===== src/rtl/piso_pkg.sv =====
// Shared types and helpers for the piso_shift_tx transmitter and its companion receiver.
package piso_pkg;

    typedef enum logic {
        IDLE  = 1'b0,
        SHIFT = 1'b1
    } state_t;

    // Bit counter width; sized to hold WIDTH so the parity build fits too.
    function automatic int cnt_width(input int width);
        return $clog2(width + 1);
    endfunction

endpackage


===== src/rtl/piso_bit_counter.sv =====
// Beat counter with synchronous clear, count enable and terminal-count flag at LIMIT.
module piso_bit_counter
    import piso_pkg::*;
#(
    parameter int CW    = 3,
    parameter int LIMIT = 3
) (
    input  logic          clk,
    input  logic          rst,
    input  logic          i_clear,
    input  logic          i_en,
    output logic [CW-1:0] o_cnt,
    output logic          o_tc
);

    localparam logic [CW-1:0] LIM = CW'(LIMIT);

    logic [CW-1:0] r_cnt;

    always_ff @(posedge clk or negedge rst) begin
        if (!rst) begin
            r_cnt <= '0;
        end else if (i_clear) begin
            r_cnt <= '0;
        end else if (i_en) begin
            r_cnt <= r_cnt + 1'b1;
        end
    end

    assign o_cnt = r_cnt;
    assign o_tc  = (r_cnt == LIM);

endmodule


===== src/rtl/piso_shift_tx.sv =====
// Parallel-in serial-out transmitter, MSB first, valid/ready on both sides.
// Optional macro PISO_PARITY_EN appends an even-parity beat after the LSB.
module piso_shift_tx
    import piso_pkg::*;
#(
    parameter int WIDTH = 4
) (
    input  logic             clk,
    input  logic             rst,
    input  logic             load_valid,
    output logic             load_ready,
    input  logic [WIDTH-1:0] load_data,
    output logic             sout,
    output logic             sout_valid,
    input  logic             sout_ready,
    output logic             sout_last,
    output logic             busy
);

    localparam int CW = cnt_width(WIDTH);
`ifdef PISO_PARITY_EN
    localparam int LAST_IDX = WIDTH;
`else
    localparam int LAST_IDX = WIDTH - 1;
`endif

    state_t           r_state;
    logic [WIDTH-1:0] r_shreg;
    logic [CW-1:0]    w_cnt;
    logic             w_tc;
    logic             w_beat;
    logic             w_last;
    logic             w_load;
    logic             w_fill;

`ifdef PISO_PARITY_EN
    logic r_par;

    // Shifting the parity bit in from the bottom lands it in the MSB right after the LSB.
    assign w_fill = r_par;

    always_ff @(posedge clk or negedge rst) begin
        if (!rst) begin
            r_par <= 1'b0;
        end else if (w_load) begin
            r_par <= ^load_data;
        end
    end
`else
    assign w_fill = 1'b0;
`endif

    assign sout_valid = (r_state == SHIFT);
    assign busy       = (r_state == SHIFT);
    assign sout       = r_shreg[WIDTH-1];
    assign w_last     = (r_state == SHIFT) && w_tc;
    assign sout_last  = w_last;
    assign w_beat     = sout_valid && sout_ready;
    assign load_ready = (r_state == IDLE) || (w_last && sout_ready);
    assign w_load     = load_valid && load_ready;

    piso_bit_counter #(
        .CW    (CW),
        .LIMIT (LAST_IDX)
    ) u_cnt (
        .clk     (clk),
        .rst     (rst),
        .i_clear (w_load || (w_beat && w_last)),
        .i_en    (w_beat && !w_last),
        .o_cnt   (w_cnt),
        .o_tc    (w_tc)
    );

    always_ff @(posedge clk or negedge rst) begin
        if (!rst) begin
            r_state <= IDLE;
            r_shreg <= '0;
        end else begin
            case (r_state)
                IDLE: begin
                    if (load_valid) begin
                        r_shreg <= load_data;
                        r_state <= SHIFT;
                    end
                end
                SHIFT: begin
                    if (w_beat) begin
                        if (!w_last) begin
                            r_shreg <= {r_shreg[WIDTH-2:0], w_fill};
                        end else if (load_valid) begin
                            r_shreg <= load_data;
                        end else begin
                            r_shreg <= '0;
                            r_state <= IDLE;
                        end
                    end
                end
                default: r_state <= IDLE;
            endcase
        end
    end

endmodule


===== config.mk =====
export PLATFORM = asap7
export DESIGN_NAME = piso_shift_tx
export DESIGN_NICKNAME = d
export VERILOG_FILES = /design/src/rtl/piso_pkg.sv /design/src/rtl/piso_bit_counter.sv /design/src/rtl/piso_shift_tx.sv
export SDC_FILE = /design/constraint.sdc
export NUM_CORES = 1
export LEC_CHECK = 0
export ABC_CLOCK_PERIOD_IN_PS = 190
export BUFFER_PORTS_ARGS = -buffer_cell BUFx2_ASAP7_75t_R
export CAP_MARGIN = 0
export CORE_AREA = 1 1 5.1 5.3
export CORNER = BC
export DETAILED_ROUTE_END_ITERATION = 6
export DIE_AREA = 0 0 6.1 6.3
export HOLD_SLACK_MARGIN = 10.0
export PLACE_DENSITY_LB_ADDON = 0.12
export SETUP_SLACK_MARGIN = 50.0
export SLEW_MARGIN = 40
export SYNTH_ARGS = -nofsm -noshare
export SYNTH_HDL_FRONTEND = slang
export SYNTH_SLANG_ARGS = --single-unit

===== constraint.sdc =====
# times in ps, capacitances in fF
create_clock -name clk -period 190 [get_ports clk]
set_input_delay 9.5 -clock clk [delete_from_list [all_inputs] [get_ports clk]]
set_output_delay 9.5 -clock clk [all_outputs]
set_load 1 [all_outputs]

===== asap7_excerpts/config.mk =====
# From asap7/config.mk (excerpt)
# The design's config.mk overrides what is set with ?=.
export DONT_USE_CELLS          = *x1p*_ASAP7* *xp*_ASAP7*
export DONT_USE_CELLS          += SDF* ICG*
export IO_PLACER_H             ?= M4
export IO_PLACER_V             ?= M5
export PLACE_DENSITY ?= 0.60
export MIN_ROUTING_LAYER       ?= M2
export MIN_CLK_ROUTING_LAYER   ?= M4
export MAX_ROUTING_LAYER       ?= M7

===== asap7_excerpts/tech.lef =====
# From asap7/lef/asap7_tech_1x_201209.lef (excerpt)
LAYER M1
  TYPE ROUTING ;
  DIRECTION VERTICAL ;
  PITCH 0.036 ;
  WIDTH 0.018 ;
END M1
LAYER M2
  TYPE ROUTING ;
  DIRECTION HORIZONTAL ;
  WIDTH 0.018 ;
  PITCH 0.045 0.036 ;
END M2
LAYER M3
  TYPE ROUTING ;
  DIRECTION VERTICAL ;
  PITCH 0.036 ;
  WIDTH 0.018 ;
END M3
LAYER M4
  TYPE ROUTING ;
  DIRECTION HORIZONTAL ;
  PITCH 0.048 ;
  WIDTH 0.024 ;
END M4
LAYER M5
  TYPE ROUTING ;
  DIRECTION VERTICAL ;
  PITCH 0.048 ;
  WIDTH 0.024 ;
END M5
LAYER M6
  TYPE ROUTING ;
  DIRECTION HORIZONTAL ;
  PITCH 0.064 ;
  WIDTH 0.032 ;
END M6
LAYER M7
  TYPE ROUTING ;
  DIRECTION VERTICAL ;
  PITCH 0.064 ;
  WIDTH 0.032 ;
  TYPE ROUTING ;
  DIRECTION VERTICAL ;
END M7
# From asap7/lef/asap7sc7p5t_28_R_1x_220121a.lef (excerpt)
SITE asap7sc7p5t
  CLASS CORE ;
  SIZE 0.054 BY 0.270 ;
END asap7sc7p5t

===== asap7_excerpts/setRC.tcl =====
# From asap7/setRC.tcl (excerpt)
# kohm/um and fF/um, for estimates until the routed wires are extracted.
set_layer_rc -layer M2 -resistance 4.62311E-02 -capacitance 1.84542E-01
set_layer_rc -layer M3 -resistance 3.63251E-02 -capacitance 1.53955E-01
set_layer_rc -layer M4 -resistance 2.03083E-02 -capacitance 1.89434E-01
set_layer_rc -layer M5 -resistance 1.93005E-02 -capacitance 1.71593E-01
set_layer_rc -layer M6 -resistance 1.18619E-02 -capacitance 1.76146E-01
set_layer_rc -layer M7 -resistance 1.25311E-02 -capacitance 1.47030E-01
set_wire_rc -signal -resistance 3.23151E-02 -capacitance 1.73323E-01
set_wire_rc -clock -resistance 5.13971E-02 -capacitance 1.44549E-01

===== asap7_excerpts/cells.lib =====
/* An excerpt, not the whole library; the values are those that the flow read. Cells: for some kinds
   of gate, the type with the most instances after synthesis of the first run. Some cells of the
   worst setup path after synthesis of the first run are included. Delay tables are given for some
   arcs of that path, cut to the rows and columns near its slews and loads. Where several tables fit
   an arc's edges, the slowest sets its delay; tables that set no delay on this path are left out.
   Units and nominal conditions, the same in each file, are given once. Everything else is left out.
   */
/* asap7/lib/NLDM/asap7sc7p5t_AO_RVT_FF_nldm_211120.lib.gz */
library (asap7sc7p5t_AO_RVT_FF_nldm_211120) {
  delay_model : table_lookup;
  capacitive_load_unit (1,ff);
  leakage_power_unit : "1pW";
  time_unit : "1ps";
  voltage_unit : "1V";
  nom_temperature : 0;
  nom_voltage : 0.77;
  operating_conditions (PVT_0P77V_0C) {
    process : 1;
    temperature : 0;
    voltage : 0.77;
  }
  lu_table_template (delay_template_7x7_x1) {
    variable_1 : input_net_transition;
    variable_2 : total_output_net_capacitance;
  }
  cell (AO21x1_ASAP7_75t_R) {
    area : 0.08748;
    leakage_power () {
      value : 82.0151;
    }
    pin (Y) {
      direction : output;
      function : "(A1 * A2) + (B)";
      timing () {
        related_pin : "B";
        timing_sense : positive_unate;
        timing_type : combinational;
        when : "(!A1 * A2)";
        cell_rise (delay_template_7x7_x1) {
          index_1 ("20, 40");
          index_2 ("0.72, 1.44");
          values ( \
            "13.9533, 16.1035", \
            "16.7949, 18.9545" \
          );
        }
      }
    }
    pin (A1) {
      direction : input;
      capacitance : 0.620008;
    }
    pin (A2) {
      direction : input;
      capacitance : 0.634173;
    }
    pin (B) {
      direction : input;
      capacitance : 0.634463;
    }
  }
  cell (AO21x2_ASAP7_75t_R) {
    area : 0.10206;
    pin (Y) {
      direction : output;
      function : "(A1 * A2) + (B)";
      timing () {
        related_pin : "A2";
        timing_sense : positive_unate;
        timing_type : combinational;
        cell_rise (delay_template_7x7_x1) {
          index_1 ("5, 10, 20");
          index_2 ("1.44, 2.88");
          values ( \
            "15.0702, 17.6039", \
            "16.5757, 19.0694", \
            "19.1779, 21.6981" \
          );
        }
      }
    }
    pin (A1) {
      direction : input;
      capacitance : 0.619635;
    }
    pin (A2) {
      direction : input;
      capacitance : 0.635558;
    }
    pin (B) {
      direction : input;
      capacitance : 0.635811;
    }
  }
  cell (AOI21x1_ASAP7_75t_R) {
    area : 0.11664;
    pin (Y) {
      direction : output;
      function : "(!A1 * !B) + (!A2 * !B)";
      timing () {
        related_pin : "B";
        timing_sense : negative_unate;
        timing_type : combinational;
        when : "(A1 * !A2)";
        cell_rise (delay_template_7x7_x1) {
          index_1 ("5, 10");
          index_2 ("5.76, 11.52");
          values ( \
            "20.5693, 35.1955", \
            "22.0752, 36.696" \
          );
        }
      }
    }
    pin (A1) {
      direction : input;
      capacitance : 1.23979;
    }
    pin (A2) {
      direction : input;
      capacitance : 1.08977;
    }
    pin (B) {
      direction : input;
      capacitance : 1.24162;
    }
  }
}
/* asap7/lib/NLDM/asap7sc7p5t_INVBUF_RVT_FF_nldm_220122.lib.gz */
library (asap7sc7p5t_INVBUF_RVT_FF_nldm_211120) {
  cell (INVx1_ASAP7_75t_R) {
    area : 0.04374;
    leakage_power () {
      value : 32.6162;
    }
    pin (Y) {
      direction : output;
      function : "!A";
    }
    pin (A) {
      direction : input;
      capacitance : 0.683716;
    }
  }
}
/* asap7/lib/NLDM/asap7sc7p5t_OA_RVT_FF_nldm_211120.lib.gz */
library (asap7sc7p5t_OA_RVT_FF_nldm_211120) {
  cell (OA21x2_ASAP7_75t_R) {
    area : 0.10206;
    leakage_power () {
      value : 118.393;
    }
    pin (Y) {
      direction : output;
      function : "(A1 * B) + (A2 * B)";
    }
    pin (A1) {
      direction : input;
      capacitance : 0.618357;
    }
    pin (A2) {
      direction : input;
      capacitance : 0.64849;
    }
    pin (B) {
      direction : input;
      capacitance : 0.636321;
    }
  }
}
/* asap7/lib/NLDM/asap7sc7p5t_SIMPLE_RVT_FF_nldm_211120.lib.gz */
library (asap7sc7p5t_SIMPLE_RVT_FF_nldm_250407) {
  lu_table_template (delay_template_7x7) {
    variable_1 : input_net_transition;
    variable_2 : total_output_net_capacitance;
  }
  cell (AND2x4_ASAP7_75t_R) {
    area : 0.1458;
    pin (Y) {
      direction : output;
      function : "(A * B)";
      timing () {
        related_pin : "A";
        timing_sense : positive_unate;
        timing_type : combinational;
        cell_fall (delay_template_7x7) {
          index_1 ("20, 40");
          index_2 ("2.88, 5.76, 11.52");
          values ( \
            "19.2737, 21.5035, 25.3264", \
            "24.3851, 26.717, 30.6194" \
          );
        }
      }
    }
    pin (A) {
      direction : input;
      capacitance : 1.12829;
    }
    pin (B) {
      direction : input;
      capacitance : 1.0873;
    }
  }
}
/* asap7/lib/NLDM/asap7sc7p5t_SEQ_RVT_FF_nldm_220123.lib */
library (asap7sc7p5t_SEQ_RVT_FF_nldm_220123) {
  lu_table_template (delay_template_7x7) {
    variable_1 : input_net_transition;
    variable_2 : total_output_net_capacitance;
  }
  cell (DFFASRHQNx1_ASAP7_75t_R) {
    area : 0.37908;
    leakage_power () {
      value : 190.671;
    }
    pin (QN) {
      direction : output;
      function : "IQN";
      timing () {
        related_pin : "CLK";
        timing_sense : non_unate;
        timing_type : rising_edge;
        cell_fall (delay_template_7x7) {
          index_1 ("5, 10");
          index_2 ("2.88, 5.76");
          values ( \
            "46.7566, 56.3899", \
            "48.2945, 57.9249" \
          );
        }
      }
    }
    pin (CLK) {
      direction : input;
      capacitance : 0.503152;
    }
    pin (D) {
      direction : input;
      capacitance : 0.623429;
    }
    pin (RESETN) {
      direction : input;
      capacitance : 0.802909;
    }
    pin (SETN) {
      direction : input;
      capacitance : 1.16446;
    }
    ff (IQN,IQNN) {
      clear : "!SETN";
      clocked_on : "CLK";
      next_state : "!D";
      preset : "!RESETN";
    }
  }
}

== Yosys cells after proc, flatten, opt, wreduce, memory -nomap -nowiden ==
Cells that the tools add are included.

* Register bits: 8
* Latch bits: 0
* Bits in writable memories: 0
* ROM bits: 0
* Memories kept: 0

* Add/subtract/negate cells: 1
* $mul: 0
* Div/mod/pow operators: 0
* Order comparisons: 0
* Equality and inequality tests: 3
* Shift operators: 0
* Mux-type cells: 11
* Bitwise operators: 1
* Reductions and logical operators: 11

{| class="wikitable"
|+ Operator list
! operator !! count
|-
| two-way mux 4 bit || 4
|-
| case mux 4 bit (2 select lines) || 1
|-
| logical AND 1 bit || 6
|-
| two-way mux 3 bit || 2
|-
| adder 3 x 1 -> 3 bit (second input constant) || 1
|-
| equality test 3 x 2 -> 1 bit (second input constant) || 1
|-
| two-way mux 1 bit || 3
|-
| logical OR 1 bit || 2
|-
| inequality test 2 x 1 -> 1 bit (second input constant) || 1
|-
| inequality test 2 bit (second input constant) || 1
|-
| case mux 1 bit (2 select lines) || 1
|-
| AND reduction 2 bit || 1
|-
| nonzero test 2 bit || 1
|-
| zero test 1 bit || 1
|-
| inverter 1 bit || 1
|}

== Depth between registers and ports, before layout ==
Gate-level depths: netlist of the first run.

* Depth in word-level cells: 7
* Depth in mapped cells: 4

== By module ==
From an unflattened synthesis of the first run, not the netlist that was laid out.

* Cell total of the unflattened synthesis: 58
* Area total of the unflattened synthesis: 7.407 um^2

{| class="wikitable"
|+ By module, submodules not included
! module !! times used !! cells each !! area an instance (um^2) !! seq. area each (um^2)
|-
| piso_shift_tx || 1 || 41 || 4.986 || 1.895
|-
| piso_bit_counter || 1 || 17 || 2.420 || 1.137
|}

== Worst setup path after synthesis of the first run ==
Ideal clock, no wire load.

* Path kind: flip-flop to flip-flop
* Start: register r_state (netlist: busy)
* End: register u_cnt.r_cnt[1] (netlist: u_cnt.o_cnt[1])
* Arrival: 128.9 ps
* Required time: 175.4 ps
* Slack: 46.5 ps
* Stages on the path, launching flop included: 5
* Cells stage by stage: DFFASRHQNx1 > AND2x4 > AOI21x1 > AO21x1 > AO21x2

* Word-level cells in the longest chain between the ends: 6
* Elaborated cells on any way between the ends: 12

{| class="wikitable"
|+ Ends and longest elaborated chain
! item !! line !! text
|-
| start: declaration || piso_shift_tx.sv:27 || <nowiki>state_t r_state;</nowiki>
|-
| start signal: assignment || piso_shift_tx.sv:76 || <nowiki>r_state <= IDLE;</nowiki>
|-
| start signal: assignment || piso_shift_tx.sv:83 || <nowiki>r_state <= SHIFT;</nowiki>
|-
| start signal: assignment || piso_shift_tx.sv:94 || <nowiki>r_state <= IDLE;</nowiki>
|-
| logical AND 1 bit || piso_shift_tx.sv:56 || <nowiki>assign w_last = (r_state == SHIFT) && w_tc;</nowiki>
|-
| logical AND 1 bit || piso_shift_tx.sv:59 || <nowiki>assign load_ready = (r_state == IDLE) || (w_last && sout_ready);</nowiki>
|-
| logical OR 1 bit || piso_shift_tx.sv:59 ||
|-
| logical AND 1 bit || piso_shift_tx.sv:60 || <nowiki>assign w_load = load_valid && load_ready;</nowiki>
|-
| logical OR 1 bit || piso_shift_tx.sv:68 || <nowiki>.i_clear (w_load || (w_beat && w_last)),</nowiki>
|-
| two-way mux 3 bit or nonzero test 2 bit (tied branches) || -- ||
|-
| end signal: assignment || piso_bit_counter.sv:26 || <nowiki>r_cnt <= r_cnt + 1'b1;</nowiki>
|-
| end: declaration || piso_bit_counter.sv:18 || <nowiki>logic [CW-1:0] r_cnt;</nowiki>
|}

Parallel ways exist; a longest one is shown, timed or not.
A chain may end at the register's enable or synchronous reset.

== Worst setup path in the final report of the first run ==
* Start: register u_cnt.r_cnt[1] (netlist: u_cnt.o_cnt[1])
* End: output load_ready

* Word-level cells in the longest chain between the ends: 4

{| class="wikitable"
|+ Ends and longest elaborated chain
! item !! line !! text
|-
| equality test 3 x 2 -> 1 bit || piso_bit_counter.sv:31 || <nowiki>assign o_tc = (r_cnt == LIM);</nowiki>
|-
| logical AND 1 bit || piso_shift_tx.sv:56 ||
|-
| logical AND 1 bit || piso_shift_tx.sv:59 ||
|-
| logical OR 1 bit || piso_shift_tx.sv:59 ||
|-
| end: declaration || piso_shift_tx.sv:11 || <nowiki>output logic load_ready,</nowiki>
|}

No other way between the ends.

== The excerpt's cells in the synthesized netlist of the first run ==
{| class="wikitable"
|+ Cells by type
! cell type !! count !! area of all instances (um^2)
|-
| INVx1 || 9 || 0.394
|-
| DFFASRHQNx1 || 8 || 3.033
|-
| AO21x1 || 6 || 0.525
|-
| OA21x2 || 5 || 0.510
|-
| AO21x2 || 3 || 0.306
|-
| AOI21x1 || 2 || 0.233
|-
| AND2x4 || 1 || 0.146
|-
| other types (12) || 16 || 1.720
|-
| all cells || 50 || 6.867
|}

== Slew, load and delay along the worst setup path after synthesis of the first run ==
Ideal clock, no wire load.

* Path kind: flip-flop to flip-flop
* Launch clock arrival: 0.0 ps

{| class="wikitable"
|+ Arc by arc
! cell type !! pins !! edge in and out !! slew at the input (ps) !! load capacitance (fF) !! cell delay (ps) !! arrival at the output (ps)
|-
| DFFASRHQNx1 || CLK to QN || rise to fall || 0.0 || 5.33 || 53.4 || 53.4
|-
| AND2x4 || A to Y || fall to fall || 38.4 || 1.87 || 23.2 || 76.6
|-
| AOI21x1 || B to Y || fall to rise || 7.0 || 5.88 || 21.5 || 98.0
|-
| AO21x1 || B to Y || rise to rise || 38.8 || 0.64 || 16.4 || 114.4
|-
| AO21x2 || A2 to Y || rise to rise || 7.7 || 0.62 || 14.5 || 128.9
|}

* Arrival: 128.9 ps
* Required time: 175.4 ps
* Slack: 46.5 ps

==> reports/results.ini, run 1 <==
[status]
outcome=complete, no violations

[cts]
clk_latency_ps=28
path_clk_slew_ps=12
cts_tree=built
numCtsBuffers=3
cts_htree_levels=1
cts_sinks=8
root_buffer=BUFx2
clk_path_buf_depth=2

[route]
routedWlPerCell_um=1.24
drt-total-wl_um=150
vias_per_cell=5.19
dr.pass1.iters=1
drc=0
num_vias=628
ant_nets=0
drtIter0Drc=0

[timing]
post-route-period-util=0.767
hold_ws_ps=12.0
relSlewSlack=0.911
tns_ps=0
hold_viol=0
final_max_slew_viol_count=0
tightest_slew_ps=28.6
fin_crit_ps=146
rsz0062_at_grt=true
clock.fmax_mhz=6860
finClkSkew_ps=1.39
finalSetupViolCount=0

[worst_setup_path]
r2r_slack_ps=46
crit_fanout=2
worst_path_largest_cell_delay_ps=46
crit_required_ps=181
critPathKind=reg2out
path_cells=INVx2 -> AND3x1 -> AO21x2 -> BUFx3
endpoint_kind=primary output
critPathSlowestCell=DFFASRHQNx1
startpoint_type=register
critPathArrivalTime_ps=136

[power_and_ir_drop]
ir_drop_v=0.00860
powerDensity_nw_per_um2=32100
leakage_nw=5.56

[synthesis]
synth_cells=50
ys_ff_latch=8
synthArstFlopShare=1.00
synth_cell_types=19
yosysTopAreaCell=DFFASRHQNx1
synthFlopType=DFFASRHQNx1
synth_top_area_share=0.442
syn_area_per_cell_sq_um=0.137
ys_seq_area_frac=0.442
ys_warn_count=1
synth_area_leaders=DFFASRHQNx1 (44%), AO21x1 (7.6%), OA21x2 (7.4%)
syn-cell-area_sq_um=6.87

[finish]
multi_input_area_sq_um=3.03
antenna_cells=0
layout_common_cells=BUFx2 (24), BUFx3 (9), DFFASRHQNx1 (8), TIEHIx1 (8), INVx1 (7)
drive_gt1_frac=0.549
final_common_cell=BUFx2
ff_latch_area_sq_um=3.03
nNetsFinal=101
fillers=82
area_growth_pct=56.5

[global_routing]
grt_overflow=0
grt_max_degree=9
grt_pass1_wl_um=243
grt_usage=0.0513
grt_pass1_vias=593

[floorplanning]
fp-row-count=15
die_y_um=6.30
ios=13
initial_utilization=0.419
die_x_um=6.10
core_sq_um=16.4
fp.dieArea_sq_um=38.4

[run]
maxCapViolations=0

[placed_design]
gp_congestion=0.478
hpwl_um=98
io_buffers=12

[min_path]
hp-class=in2reg

[repair_timing]
action	4_1_cts	5_1_grt
pin swaps	0	1
gates resized for setup	2	1
hold endpoints to repair	13	0
hold buffers	10	0
endpoints found under the setup margin	6	5
setup buffers	9	1
cloned	1	0
[through the flow]
stage                     worst slack [ps]   util  instances  area (sq um)  total power (W)
after floorplan                       48.1      -         57          7.17         0.000217
after global placement                43.9  0.531         97          8.70         0.000241
after detailed placement              43.4  0.531         97          8.70         0.000241
after CTS                             42.9  0.649        120          10.6         0.000335
after global routing                  42.2  0.655        121          10.7         0.000355
final                                 44.3  0.655        121          10.7         0.000345
[routing by layer]
layer	part of all wire	wire [um]	vias up	track usage
M1	-	-	240	-
M2	0.35	53	334	0.102
M3	0.51	76	42	0.104
M4	0.080	12	12	0.0183
M5	0.053	8	0	0.0261
M6	0	0	0	0
M7	0	0	-	0
[sequential cells by signal, indices dropped and copies added (netlist names)]
register     flops
r_shreg          4
u_cnt.o_cnt      3
busy             1
[worst max-delay path, delay by kind of cell (launching register included)]
family | cells | cell delay (ps)
simple gates | 1 | 22
buf+inv | 2 | 22
compound gates | 1 | 18
flops | 1 | 46
[cell type report]
type / count / area share
clock buffer: 3 / 0.0204
multi-input combinational: 28 / 0.282
sequential: 8 / 0.282
timing repair inverter: 1 / 0.00543
inverter: 11 / 0.0529
timing repair buffer: 32 / 0.243
tap: 30 / 0.0814
tie: 8 / 0.0326
[cell families after synthesis]
kind of cell	count (synthesis)	synth area share
DFF	8	0.442
AOI/OAI and AO/OA	20	0.327
and+or+nand+nor	8	0.115
other	1	0.00637
buffers and inverters	13	0.110
[synth_stat cells, types with 2 or more instances]
cell         number
AO21x1            6
AO21x2            3
AND3x1            2
AOI22x1           3
AOI21x1           2
INVx1             9
NAND2x1           2
DFFASRHQNx1       8
OA21x2            5
[where the power goes]
part	switching [W]	total [W]	internal [W]	leakage [nW]
sequential	0.0000178	0.000107	0.0000895	0.920
combinational	0.0000826	0.000194	0.000112	4.51
clock	0.0000224	0.0000436	0.0000212	0.130
total	0.000123	0.000345	0.000222	5.56
[worst paths after layout]
| check | from | endpoint | cells past startpoint |
|---|---|---|---|
| setup reg to reg | u_cnt.o_cnt[0] | r_shreg[3] | 4 |
| max in group asynchronous | rst | busy | 4 |
| hold reg to reg | r_shreg[3] | r_shreg[3] | 1 |
| setup / recovery | u_cnt.o_cnt[1] | load_ready | 4 |
| hold / removal | sout_ready | u_cnt.o_cnt[0] | 3 |
| min in group asynchronous | rst | r_shreg[2] | 4 |
No activity file was read; power rests on OpenSTA's default activity.
==> inputs of run 2 (changes only) <==
ABC_CLOCK_PERIOD_IN_PS = 120   (was 190)
clock period = 120 ps   (was 190 ps; I/O delays follow)
==> run 2 against run 1 <==
The run now ends with negative setup slack unresolved. Global-route usage rose by 0.44 points. Cell count increased by 11%. Clock-buffer cell count unchanged. Cell area increased by 15%. First-iteration DRC count up 9. Non-clock buffer count increased by 14. Core utilization grew 10 points. Critical path type is now reg2reg. Highest routed layer unchanged.
==> reports/results.ini, run 2 (synthesis gave the netlist of run 1 again) <==
[status]
outcome=finished with violations  ; was complete, no violations
violations=negative setup slack

[worst_setup_path]
crit_start=u_cnt.o_cnt[1]  ; unchanged
startpoint_type=register  ; unchanged
r2r_slack_ps=-26  ; was 46 ps
critPathKind=reg2reg  ; was reg2out
reg2reg_to=r_shreg[2]  ; was r_shreg[3]
r2r_cells=4  ; unchanged
critPathArrivalTime_ps=160  ; was 136 ps
endpoint_kind=register  ; was primary output
crit_required_ps=134  ; was 181 ps
r2r-start=u_cnt.o_cnt[1]  ; was u_cnt.o_cnt[0]
crit_fanout=4  ; was 2

[finish]
area_growth_pct=80.7  ; was 56.5%
fin_cells=134  ; was 121
nNetsFinal=114  ; was 101
top_register=r_shreg  ; unchanged
drive_gt1_frac=0.625  ; was 0.549
layout_common_cells=BUFx2 (22), BUFx3 (20), DFFASRHQNx1 (8), TIEHIx1 (8)  ; was BUFx2 (24), BUFx3 (9), DFFASRHQNx1 (8), TIEHIx1 (8), INVx1 (7)
largest_reg_flops=4  ; unchanged
final_common_cell=BUFx2  ; unchanged
antenna_cells=0  ; unchanged
fin_util=0.756  ; was 0.655

[timing]
finClkSkew_ps=1.81  ; was 1.39 ps
hold_viol=0  ; unchanged
clock.fmax_mhz=6850
post-route-period-util=1.22
final_max_slew_viol_count=0  ; unchanged
tightest_slew_ps=28.4  ; was 28.6 ps
hold_ws_ps=11.8  ; was 12.0 ps
finalSetupViolCount=12  ; was 0
fin_ws_ps=-26.0  ; was 44.3 ps
rsz0062_at_grt=true  ; unchanged
relSlewSlack=0.911  ; about the same
fin_crit_ps=146

[min_path]
hp-class=in2reg  ; unchanged
hold_depth=5  ; was 3
hold_end=r_shreg[3]  ; was u_cnt.o_cnt[0]
min_from=load_data[3]  ; was sout_ready

[run]
maxCapViolations=0  ; unchanged

[cts]
clk_path_buf_depth=2  ; unchanged
numCtsBuffers=3  ; unchanged
cts_sinks=8  ; unchanged
clk_latency_ps=28  ; about the same
cts_tree=built  ; unchanged
root_buffer=BUFx2  ; unchanged
cts_htree_levels=1  ; unchanged
path_clk_slew_ps=12  ; about the same

[placed_design]
io_buffers=12  ; unchanged
preCtsSetupSlack_ps=-13.9  ; was 43.4 ps
hpwl_um=108  ; was 98 um
placed_cells=106  ; was 97
gp_congestion=0.510  ; was 0.478

[global_routing]
grt_pass1_wl_um=266  ; was 243 um
grt_overflow=0  ; unchanged
grt_pass1_vias=660  ; was 593
grt_usage=0.0558  ; was 0.0513
grt_max_degree=9  ; unchanged

[floorplanning]
die_x_um=6.10  ; unchanged
initial_utilization=0.419  ; unchanged
fp-row-count=15  ; unchanged
ios=13  ; unchanged
die_y_um=6.30  ; unchanged
core_sq_um=16.4  ; unchanged
fp.dieArea_sq_um=38.4  ; unchanged

[power_and_ir_drop]
ir_drop_v=0.0119  ; was 0.00860 V
powerDensity_nw_per_um2=49700  ; was 32100 nW/um^2
leakage_nw=8.09  ; was 5.56 nW
p_total_w=0.000617  ; was 0.000345 W

[route]
routedWlPerCell_um=1.19  ; was 1.24 um
dr.pass1.iters=2  ; was 1
num_vias=679  ; was 628
drc=0  ; unchanged
drt-total-wl_um=160  ; was 150 um
drtIter0Drc=9  ; was 0
vias_per_cell=5.07  ; was 5.19
ant_nets=0  ; unchanged

run 2: cell types whose count changed in the layout (fill, tap and decap cells not counted), sizes merged:
cell and change:
BUF +14, INV -1
run 2: worst max-delay path by stage:
stage                           to  cells after the start
floorplan           u_cnt.o_cnt[1]                      4
global placement        r_shreg[2]                      5
detailed placement      r_shreg[3]                      5
CTS                     r_shreg[2]                      4
global route            r_shreg[1]                      4
finish                  r_shreg[2]                      4
run 2: per-layer routing:
| layer | GRT usage | routed length [um] | vias up |
|---|---|---|---|
| M1 | - | - | 266 |
| M2 | 0.107 | 48 | 348 |
| M3 | 0.111 | 84 | 51 |
| M4 | 0.0264 | 18 | 14 |
| M5 | 0.0283 | 9 | 0 |
| M6 | 0 | 0 | 0 |
| M7 | 0 | 0 | - |
run 2: report_power, final:
part           leakage (nW)  switching, W  internal, W
logic                  7.04      0.000147     0.000234
registers             0.920     0.0000271     0.000142
clock network         0.130     0.0000342    0.0000335
total                  8.09      0.000208     0.000409
run 2: through the flow:
| step | instance area (sq um) | setup TNS, ps |
|---|---|---|
| floorplan | 7.25 | -107 |
| global placement | 9.49 | -78.3 |
| detailed placement | 9.49 | -91.2 |
| CTS | 12.0 | -218 |
| global route | 12.4 | -297 |
| finish | 12.4 | -261 |
run 2: repair_timing:
| item | in CTS | in global routing |
|---|---|---|
| setup buffers | 11 | 2 |
| endpoints found under the hold margin | 15 | 0 |
| hold buffers | 12 | 0 |
| resized for setup | 14 | 5 |
| setup endpoints to repair | 13 | 13 |
| pin swaps | 6 | 3 |
| cloned | 0 | 0 |
run 2: final cells by class:
class                      instances  area [sq um]
tie                                8         0.350
fill                              92          3.99
clock buffer                       3         0.219
tap                               30         0.875
multi-input combinational         28          3.21
sequential                         8          3.03
inverter                          11         0.569
timing repair buffer              46          4.16
run 2: worst max-delay path, cell delays in order (launching register included):
cell,delay [ps]
DFFASRHQNx1,46
BUFx3,18
OR4x1,36
AO21x1,21
AOI22x1,11
